[src/rtl/gsel_unlock_ctrl.sv]
// Write-decode stage feeding the PROG CPLD mapper: tracks P2_BANK and a key-protected
// GSEL register, and reports each committed GSEL to the cart MCU over req/ack.
module gsel_unlock_ctrl #(
    parameter logic [7:0]  KEY0        = 8'hA5,
    parameter logic [7:0]  KEY1        = 8'h5A,
    parameter logic [7:0]  KEY2        = 8'hC3,
    parameter logic [18:0] MAGIC_ADDR  = 19'h607F7,
    parameter logic [15:0] TIMEOUT_CYC = 16'd4096
) (
    input  logic        CLK,
    input  logic        nRESET,
    input  logic [18:0] M68K_ADDR,
    input  logic [7:0]  M68K_DATA,
    input  logic        nPORTWEL,
    input  logic [2:0]  BANKS,
    output logic [7:0]  GSEL,
    output logic [2:0]  P2_BANK,
    output logic        LOCKED,
    output logic        MCU_REQ,
    output logic [7:0]  MCU_DATA,
    input  logic        MCU_ACK
);

    typedef enum logic [2:0] {IDLE, S1, S2, ARMED, NOTIFY, ACKWAIT} state_t;

    state_t      state, state_nxt;
    logic        pwel_s1, pwel_s2, pwel_d;
    logic        ack_s1, ack_s2;
    logic [18:0] hold_addr;
    logic [7:0]  hold_data;
    logic [15:0] tcnt;
    logic        wev, magic_wev, p2_wev, running, expire, commit;

    // Synchronizers idle at the bus-inactive level so reset release never fakes an edge
    always_ff @(posedge CLK or negedge nRESET) begin
        if (!nRESET) begin
            pwel_s1   <= 1'b1;
            pwel_s2   <= 1'b1;
            pwel_d    <= 1'b1;
            ack_s1    <= 1'b0;
            ack_s2    <= 1'b0;
            hold_addr <= '0;
            hold_data <= '0;
        end else begin
            pwel_s1 <= nPORTWEL;
            pwel_s2 <= pwel_s1;
            pwel_d  <= pwel_s2;
            ack_s1  <= MCU_ACK;
            ack_s2  <= ack_s1;
            if (pwel_d && !pwel_s2) begin
                hold_addr <= M68K_ADDR;
                hold_data <= M68K_DATA;
            end
        end
    end

    assign wev       = !pwel_d && pwel_s2;
    assign magic_wev = wev && (hold_addr == MAGIC_ADDR);
    assign p2_wev    = wev && (hold_addr != MAGIC_ADDR);
    assign running   = (state == S1) || (state == S2) || (state == ARMED);
    assign expire    = running && (tcnt == TIMEOUT_CYC - 16'd1);
    assign commit    = (state == ARMED) && magic_wev;

    always_ff @(posedge CLK or negedge nRESET) begin
        if (!nRESET) state <= IDLE;
        else         state <= state_nxt;
    end

    // A magic write in the expiry cycle is evaluated before the timeout
    always_comb begin
        state_nxt = state;
        case (state)
            IDLE:    if (magic_wev && hold_data == KEY0) state_nxt = S1;
            S1: begin
                if (magic_wev)
                    state_nxt = (hold_data == KEY1) ? S2 : (hold_data == KEY0) ? S1 : IDLE;
                else if (expire)
                    state_nxt = IDLE;
            end
            S2: begin
                if (magic_wev)
                    state_nxt = (hold_data == KEY2) ? ARMED : (hold_data == KEY0) ? S1 : IDLE;
                else if (expire)
                    state_nxt = IDLE;
            end
            ARMED: begin
                if (magic_wev)   state_nxt = NOTIFY;
                else if (expire) state_nxt = IDLE;
            end
            NOTIFY:  if (ack_s2)  state_nxt = ACKWAIT;
            ACKWAIT: if (!ack_s2) state_nxt = IDLE;
            default: state_nxt = IDLE;
        endcase
    end

    always_comb begin
        LOCKED = !running;
    end

    // Saturating inter-write timer; held at zero outside the unlock states
    always_ff @(posedge CLK or negedge nRESET) begin
        if (!nRESET)                         tcnt <= '0;
        else if (!running || magic_wev)      tcnt <= '0;
        else if (tcnt != TIMEOUT_CYC - 16'd1) tcnt <= tcnt + 16'd1;
    end

    always_ff @(posedge CLK or negedge nRESET) begin
        if (!nRESET) begin
            GSEL     <= '0;
            P2_BANK  <= '0;
            MCU_REQ  <= 1'b0;
            MCU_DATA <= '0;
        end else begin
            if (commit) begin
                GSEL     <= hold_data;
                MCU_DATA <= hold_data;
                P2_BANK  <= '0;
                MCU_REQ  <= 1'b1;
            end else if (p2_wev) begin
                P2_BANK <= (hold_data[2:0] <= BANKS) ? hold_data[2:0] : 3'd0;
            end
            if (state == NOTIFY && ack_s2) MCU_REQ <= 1'b0;
        end
    end

endmodule

[config.mk]
export PLATFORM = asap7
export DESIGN_NAME = gsel_unlock_ctrl
export DESIGN_NICKNAME = d
export VERILOG_FILES = /design/src/rtl/gsel_unlock_ctrl.sv
export SDC_FILE = /design/constraint.sdc
export NUM_CORES = 1
export LEC_CHECK = 0
export BUFFER_PORTS_ARGS = -buffer_cell BUFx3_ASAP7_75t_R
export CAP_MARGIN = 20
export CORE_AREA = 1.5 1.5 9.2 16.9
export CORNER = BC
export DETAILED_ROUTE_END_ITERATION = 10
export DIE_AREA = 0 0 10.7 18.4
export SLEW_MARGIN = 40
export SYNTH_ARGS = -nofsm -noshare
export SYNTH_HDL_FRONTEND = slang
export SYNTH_SLANG_ARGS = --single-unit
[constraint.sdc]
# times in ps, capacitances in fF
create_clock -name CLK -period 580 [get_ports CLK]
set_clock_uncertainty 20 [all_clocks]
set_input_delay 116 -clock CLK [delete_from_list [all_inputs] [get_ports CLK]]
set_output_delay 116 -clock CLK [all_outputs]
set_load 5 [all_outputs]
; Word-level counts from Yosys, hierarchy flattened
; Cells that the tools add are included.
[word_totals]
word_cells = 66
input_bits = 34
regBits = 63
latchBits = 0
rom_bits = 0
mem_bits_rw = 0
output_inout_bits = 21
n_memories = 0
[classes]
reduce_logical = 19
bitwise = 0
n_mul = 0
n_lt_le_gt_ge = 1
shift = 0
n_eq_ne = 15
div = 0
mux = 18
n_addsub = 1
[op_table]
columns = cell, n
row1 = $mux 3, 11
row2 = $mux 16, 2
row3 = $eq 19x19->1 const B, 1
row4 = $ne 19x19->1 const B, 1
row5 = $pmux 3 s6, 1
row6 = $add 16x1->16 const B, 1
row7 = $eq 16x12->1 const B, 1
row8 = $eq 8x8->1 const B, 2
row9 = $ne 16x12->1 const B, 1
row10 = $eq 8x7->1 const B, 1
row11 = $logic_and 1x1->1, 8
row12 = $eq 3x2->1 const B, 2
row13 = $eq 3x3->1 const B, 2
row14 = $ne 2x2->1 const B, 3
row15 = $reduce_bool 2->1, 3
row16 = $eq 3x1->1 const B, 1
row17 = $le 3x3->1, 1
row18 = $logic_not 1->1, 3
row19 = $logic_not 3->1, 1
row20 = $logic_or 1x1->1, 3
row21 = $mux 1, 3
row22 = $reduce_and 3->1, 1
row23 = $mux 2, 1

; Depth between registers and ports, before layout
; Gate-level depths: netlist of run 1.
[depth]
word_depth = 7
mapped_depth = 8
ltp_nobuf = 5

; Least setup slack after synthesis of run 1
; Ideal clock, no wire load.
[synth_timing]
path_type = flip-flop to output port
start = register state[0]
end = output LOCKED
t_arrival_ps = 98.7
required_ps = 444.0
n_path_buf = 1
path_slack_ps = 345.3
stages_incl_launch_ff = 4
path_cell_list = DFFASRHQNx1 > BUFx2 > NAND2x1 > NAND2x1
[synth_between]
elab_chain_cells = 4
word_cells_on_any_way = 6
classes_between = 3 x eq/ne / 3 x reduce/logical
[synth_lines]
columns = item, line_no
row1 = start: declaration, 26  ; state_t state, state_nxt;
row2 = start signal: assignment, 66  ; else state <= state_nxt;
row3 = $eq 3x1->1 / $eq 3x2->1 (equally long branches), 60  ; assign running = (state == S1) || (state == S2) || (state == ARMED);
row4 = $logic_or 1x1->1, 60
row5 = $logic_or 1x1->1 (*), 60
row6 = $logic_not 1->1 (*), 97  ; LOCKED = !running;
row7 = end: declaration, 18  ; output logic LOCKED,
; Mark *: on every way between the ends. The rest lies on a longest branch, timed or not.

; Final worst setup path of run 1
; Same ends and word-level chain as after synthesis.

==> flow_metrics.env, run 1 <==
export IMPL_highest_layer="M5"
export IMPL_die_width_um=10.7
export IMPL_grt_max_degree=64
export IMPL_first_pass_iters=3
export IMPL_worst_pin_slew_ps=127
export IMPL_fin_crit_ps=307
export IMPL_placedCellCount=509
export IMPL_layout_cells_non_filler=525
export IMPL_crit_arrival_ps=171
export IMPL_synth_seq_cells=63
export IMPL_relSlewSlack_pct=60.4
export IMPL_synth_area_per_cell_um2=0.150
export IMPL_drive_above_1_share_pct=28.3
export IMPL_die_y_um=18.4
export IMPL_gp_congestion=0.513
export IMPL_dpl_instance_area_um2=54.3
export IMPL_p_leak_nw=26.5
export IMPL_fin_area_um2=56.5
export IMPL_maxCapViolCount=0
export IMPL_crit_fanout=9
export IMPL_vias=2995
export IMPL_synth_warnings=1
export IMPL_grt_setup_unrepaired="no"
export IMPL_max_freq_mhz=3250
export IMPL_post_cts_resized=0
export IMPL_cpLargestDelayFamily="flip-flops"
export IMPL_worstPathRequired_ps=444
export IMPL_numPortBuffers=54
export IMPL_m2Wirelength_um=291
export IMPL_ant_nets=0
export IMPL_clkTransAtPathRegs_ps=15
export IMPL_syn_to_final_growth_pct=24.5
export IMPL_p_per_area_mw_per_mm2=5690
export IMPL_wl_m3_um=495
export IMPL_diodes=0
export IMPL_worstSetupPathType="reg -> out"
export IMPL_syn_inst=302
export IMPL_die_area_um2=197
export IMPL_critPathSlowestCell="DFFASRHQNx1"
export IMPL_ys_types=32
export IMPL_slew_violations=0
export IMPL_r2r_slack_ps=316
export IMPL_hold_path_class="reg -> reg"
export IMPL_nNetsFinal=443
export IMPL_cts_setup_buffers=0
export IMPL_status="finished clean"
export IMPL_clk_latency_ps=46
export IMPL_initialDrtViolationCount=27
export IMPL_worst_setup_path_start_kind="flop"
export IMPL_start_util_pct=39.2
export IMPL_crit_path_end_kind="primary output"
export IMPL_worst_path_most_repeated_cell="NAND2x1"
export IMPL_crit_buf_inv=1
export IMPL_hpwl_um=682
export IMPL_cts_tree="done"
export IMPL_ys_seq_area_share_pct=52.6
export IMPL_grt_total_usage_pct=5.66
export IMPL_core_area_um2=116
export IMPL_critPathMaxStageDelay_ps=64
export IMPL_numCtsBuffers=9
export IMPL_ctsHoldBuffers=0
export IMPL_finalSetupTns_ps=0
export IMPL_ioPinCount=55
export IMPL_grt_first_pass_wirelength_um=1430
export IMPL_root_buffer="BUFx4"
export IMPL_finalSetupViolations=0
export IMPL_post_drt_wl_per_cell_um=1.67
export IMPL_min_period_over_period_pct=53.0
export IMPL_wirelength_um=879
export IMPL_viasPerCell=5.70
export IMPL_rows=56
export IMPL_peakVddDrop_v=0.00144
export IMPL_htree_levels=3
export IMPL_finalHoldViolCount=0
export IMPL_dr_wl_m4_um=45
export IMPL_final_core_util_pct=48.8
export IMPL_globalRouteOverflowTotal=0
export IMPL_finalPower_w=0.000321
export IMPL_cts_buffer_depth=2
export IMPL_drc=0
export IMPL_grt_pass1_vias=3022
export IMPL_cts_sinks=63
export IMPL_path_cells="NAND2x1 -> NAND2x1 -> BUFx3"
export IMPL_syn_cell_area_um2=45.4
-- worst paths after layout --
check                             start           to  depth (start not counted)
max                            state[0]       LOCKED                          3
min reg2reg                     pwel_s1      pwel_s2                          1
min                             pwel_s1      pwel_s2                          1
max in group asynchronous        nRESET      pwel_s1                          2
min in group asynchronous        nRESET  MCU_DATA[0]                          1
max reg2reg                hold_addr[2]  MCU_DATA[4]                          5
-- worst reg2reg max path: stages, from the launching register on --
cell and delay (ps):
DFFASRHQNx1 45, OR4x1 29, OR5x1 43, OR4x1 69
NAND2x1 26, OA21x2 18
-- registers in the layout (all words and copies together) (netlist names) --
signal,count
hold_addr,19
tcnt,16
MCU_DATA,8
hold_data,8
P2_BANK,3
state,3
MCU_REQ,1
ack_s1,1
ack_s2,1
pwel_d,1
pwel_s1,1
pwel_s2,1
-- cells in the final DEF, fill, tap and decap left out --
cell / count
BUFx3: 54
AOI21x1: 1
NAND3x1: 1
AND3x2: 1
INVx1: 34
DFFASRHQNx1: 63
BUFx16f: 1
OR5x1: 2
XOR2x2: 4
OR2x2: 5
OA31x2: 1
BUFx4: 9
OR3x1: 9
TIEHIx1: 63
XNOR2x2: 2
OR3x2: 1
AND3x1: 22
OAI21x1: 6
OA211x2: 5
OA21x2: 17
BUFx2: 1
OR4x1: 11
INVx4: 1
AO32x1: 1
NAND2x1: 24
AND5x1: 3
BUFx12: 3
AO221x1: 1
AND2x4: 2
AND2x2: 6
AO211x2: 1
AND4x1: 8
BUFx8: 1
NOR2x1: 19
AO21x1: 28
MAJx2: 2
-- final cells by class --
cell class | count | area (um2)
tap | 112 | 3.27
tie | 63 | 2.76
inverter | 34 | 1.49
timing repair buffer | 55 | 5.04
multi-input combinational | 183 | 18.1
clock inverter | 1 | 0.0875
clock buffer | 14 | 1.87
fill | 644 | 59.4
sequential | 63 | 23.9
-- metal layers --
| metal | track usage [%] | up-vias |
|---|---|---|
| M1 | - | 1164 |
| M2 | 10.1 | 1669 |
| M3 | 12.8 | 117 |
| M4 | 1.81 | 45 |
| M5 | 2.63 | 0 |
| M6 | 0 | 0 |
| M7 | 0 | - |
-- cell usage after synthesis (all sizes together) --
cell type,n,share of area (%)
OA21,17,3.8
OR4,11,2.5
BUF,21,4.1
AND2,8,1.8
MAJ,2,0.58
XNOR2,2,0.71
NAND3,1,0.35
AND5,3,0.77
AND3,23,4.5
AOI21,1,0.26
AO21,28,5.4
OR3,10,2.0
OR5,2,0.51
AO32,1,0.26
OA31,1,0.48
INV,34,3.3
OA211,5,1.3
DFFASRHQN,63,53
AO221,1,0.32
NAND2,24,4.6
NOR2,19,3.7
AND4,8,1.8
OAI21,6,1.5
AO211,1,0.51
TIEHI,1,0.096
OR2,5,0.96
XOR2,4,1.4
-- cell families after synthesis --
kind of cell	synth area share [%]
adders and majority gates	0.578
xor gates and xnor gates	2.12
other	0.0963
buffers and inverters	7.38
and+or+nand+nor	23.4
AOI/OAI and AO/OA	13.9
DFF	52.6
-- power by group --
part           switching (W)   total, W  internal, W
Combinational      0.0000246  0.0000475    0.0000228
Sequential        0.00000949   0.000134     0.000125
Clock              0.0000571   0.000139    0.0000824
Total              0.0000912   0.000321     0.000230
-- per-stage QoR --
| stage | worst slack, ps | hold WS (ps) |
|---|---|---|
| 2_1_floorplan | 345 | 10.8 |
| 3_3_place_gp | 323 | 11.2 |
| 3_5_place_dp | 320 | 11.6 |
| 4_1_cts | 272 | 11.8 |
| 5_1_grt | 266 | 12.5 |
| 6_report | 273 | 11.8 |
Power figures use the tool's default switching activity.
==> run 2: changes to the inputs <==
Clock period 580 ps to 300 ps, I/O delays scaled along.
==> run 2 against run 1 <==
Effect of this change:
- the run now ends with hold timing unresolved
- total power is 100% higher
- global-route usage is 0.058 points lower
- critical path depth stayed put
- first-iteration DRC count grew to 2.7 times the previous value
- via count is 2.1% higher
- highest routed layer unchanged
==> flow_metrics.env, run 2 (synthesized netlist as in run 1, its figures left out) <==
export IMPL_clkPwrFrac_pct=46.7
export IMPL_worst_pin_slew_ps=160
export IMPL_p_per_area_mw_per_mm2=11500
export IMPL_grt_first_pass_wirelength_um=1400
export IMPL_grt_total_usage_pct=5.60
export IMPL_root_buffer="BUFx4"
export IMPL_cpLargestDelayFamily="flip-flops"
export IMPL_clk_latency_ps=47
export IMPL_status="finished with violations"
export IMPL_vias=3057
export IMPL_rows=56
export IMPL_r2r_slack_ps=57
export IMPL_core_area_um2=116
export IMPL_finalSetupViolations=0
export IMPL_ant_nets=0
export IMPL_layout_common_cells="DFFASRHQNx1 (63), TIEHIx1 (63), BUFx3 (58), INVx1 (34), AO21x1 (28)"
export IMPL_critPathSlowestCell="DFFASRHQNx1"
export IMPL_p_seq_share_pct=39.3
export IMPL_grt_pass1_vias=2943
export IMPL_die_width_um=10.7
export IMPL_worstSetupPathType="reg -> out"
export IMPL_post_drt_wl_per_cell_um=1.65
export IMPL_numPortBuffers=54
export IMPL_drive_above_1_share_pct=29.4
export IMPL_ff2ff_path_depth=5
export IMPL_switching_power_w=0.000177
export IMPL_intPower_w=0.000480
export IMPL_peakVddDrop_v=0.00272
export IMPL_r2r_end="tcnt[8]"
export IMPL_wirelength_um=878
export IMPL_finalSetupTns_ps=0
export IMPL_fin_crit_ps=256
export IMPL_clkTransAtPathRegs_ps=17
export IMPL_slew_violations=0
export IMPL_gp_congestion=0.531
export IMPL_grt_max_degree=51
export IMPL_critPathMaxStageDelay_ps=66
export IMPL_hold_path_class="in -> async"
export IMPL_cts_buffer_depth=2
export IMPL_initialDrtViolationCount=72
export IMPL_drc=0
export IMPL_worstSetupPathDepth=3
export IMPL_nNetsFinal=448
export IMPL_worst_path_most_repeated_cell="NAND2x1"
export IMPL_syn_to_final_growth_pct=25.6
export IMPL_cts_sinks=63
export IMPL_p_leak_nw=27.1
export IMPL_grt_setup_unrepaired="no"
export IMPL_crit_arrival_ps=176
export IMPL_worst_setup_path_start_kind="flop"
export IMPL_cts_setup_buffers=0
export IMPL_regMostFlops="hold_addr"
export IMPL_worstPathRequired_ps=220
export IMPL_diodes=0
export IMPL_die_area_um2=197
export IMPL_first_pass_iters=4
export IMPL_numCtsBuffers=9
export IMPL_max_freq_mhz=3910
export IMPL_die_y_um=18.4
export IMPL_post_cts_resized=0
export IMPL_largest_register_ffs=19
export IMPL_hpwl_um=674
export IMPL_ctsHoldBuffers=2
export IMPL_viasPerCell=5.76
export IMPL_path_cells="NAND2x1 -> NAND2x1 -> BUFx3"
export IMPL_violations="hold timing"
export IMPL_maxCapViolCount=0
export IMPL_p_comb_share_pct=14.0
export IMPL_cts_tree="done"
export IMPL_r2r_start="hold_addr[1]"
export IMPL_crit_buf_inv=1
export IMPL_holdWs_ps=-0.444
export IMPL_sw_frac_of_total_pct=27.0
export IMPL_relSlewSlack_pct=49.9
export IMPL_start_util_pct=39.2
export IMPL_finalHoldViolCount=1
export IMPL_crit_path_end_kind="primary output"
export IMPL_crit_fanout=9
export IMPL_htree_levels=3
export IMPL_largestRegisters="hold_addr (19), tcnt (16)"
export IMPL_ioPinCount=55
export IMPL_min_period_over_period_pct=85.3
export IMPL_globalRouteOverflowTotal=0
## run 2: changes by cell type in the layout (fill, tap and decap cells not counted)
cell,delta
BUFx3,+4
BUFx2,+2
BUFx12,+1
BUFx16f,-1
BUFx8,+1
INVx4,-1
## run 2: final cells by class
cell class / count / area [um2]
timing repair buffer: 60 / 5.22
tap: 112 / 3.27
multi-input combinational: 183 / 18.1
fill: 626 / 58.9
tie: 63 / 2.76
clock buffer: 16 / 2.27
inverter: 34 / 1.49
sequential: 63 / 23.9
## run 2: stage by stage
stage | cells | setup slack (ps) | utilization (%) | power, W | cell area [um2]
after global routing | 531 | 37.5 | 49.2 | 0.000676 | 57.0
after global placement | 513 | 61.4 | 47.1 | 0.000355 | 54.6
after floorplan | 364 | 70.5 | - | 0.000325 | 48.1
after detailed placement | 513 | 59.0 | 47.1 | 0.000355 | 54.6
after CTS | 531 | 43.6 | 49.2 | 0.000660 | 57.0
final | 531 | 44.1 | 49.2 | 0.000657 | 57.0
## run 2: how the worst max path moves through the flow
| stage | from | endpoint | slack (ps) |
|---|---|---|---|
| 3_5_place_dp | hold_addr[2] | tcnt[5] | 59 |
| 4_1_cts | state[0] | LOCKED | 44 |
| 6_report | state[0] | LOCKED | 44 |
| 5_1_grt | state[0] | LOCKED | 37 |
| 2_1_floorplan | hold_addr[8] | MCU_DATA[6] | 71 |
| 3_3_place_gp | hold_addr[8] | tcnt[6] | 61 |
## run 2: worst register-to-register path, stage delays in order, from the launching register on
cell and delay (ps):
DFFASRHQNx1 46, OR4x1 28, OR5x1 43, OR3x2 34, AND3x2 30, OA211x2 41
## run 2: layer usage
layer,global-route usage (%),routed length [um],up-vias
M1,-,-,1175
M2,9.87,286,1706
M3,12.8,504,134
M4,1.96,49,42
M5,2.41,37,0
M6,0,0,0
M7,0,0,-
## run 2: power by group through the flow
stage | sequential [W] | clock, W | combinational, W
after floorplan | 0.000262 | 0 | 0.0000633
after global placement | 0.000264 | 0 | 0.0000912
after detailed placement | 0.000264 | 0 | 0.0000913
after CTS | 0.000259 | 0.000309 | 0.0000921
after global routing | 0.000259 | 0.000320 | 0.0000972
final | 0.000258 | 0.000307 | 0.0000917
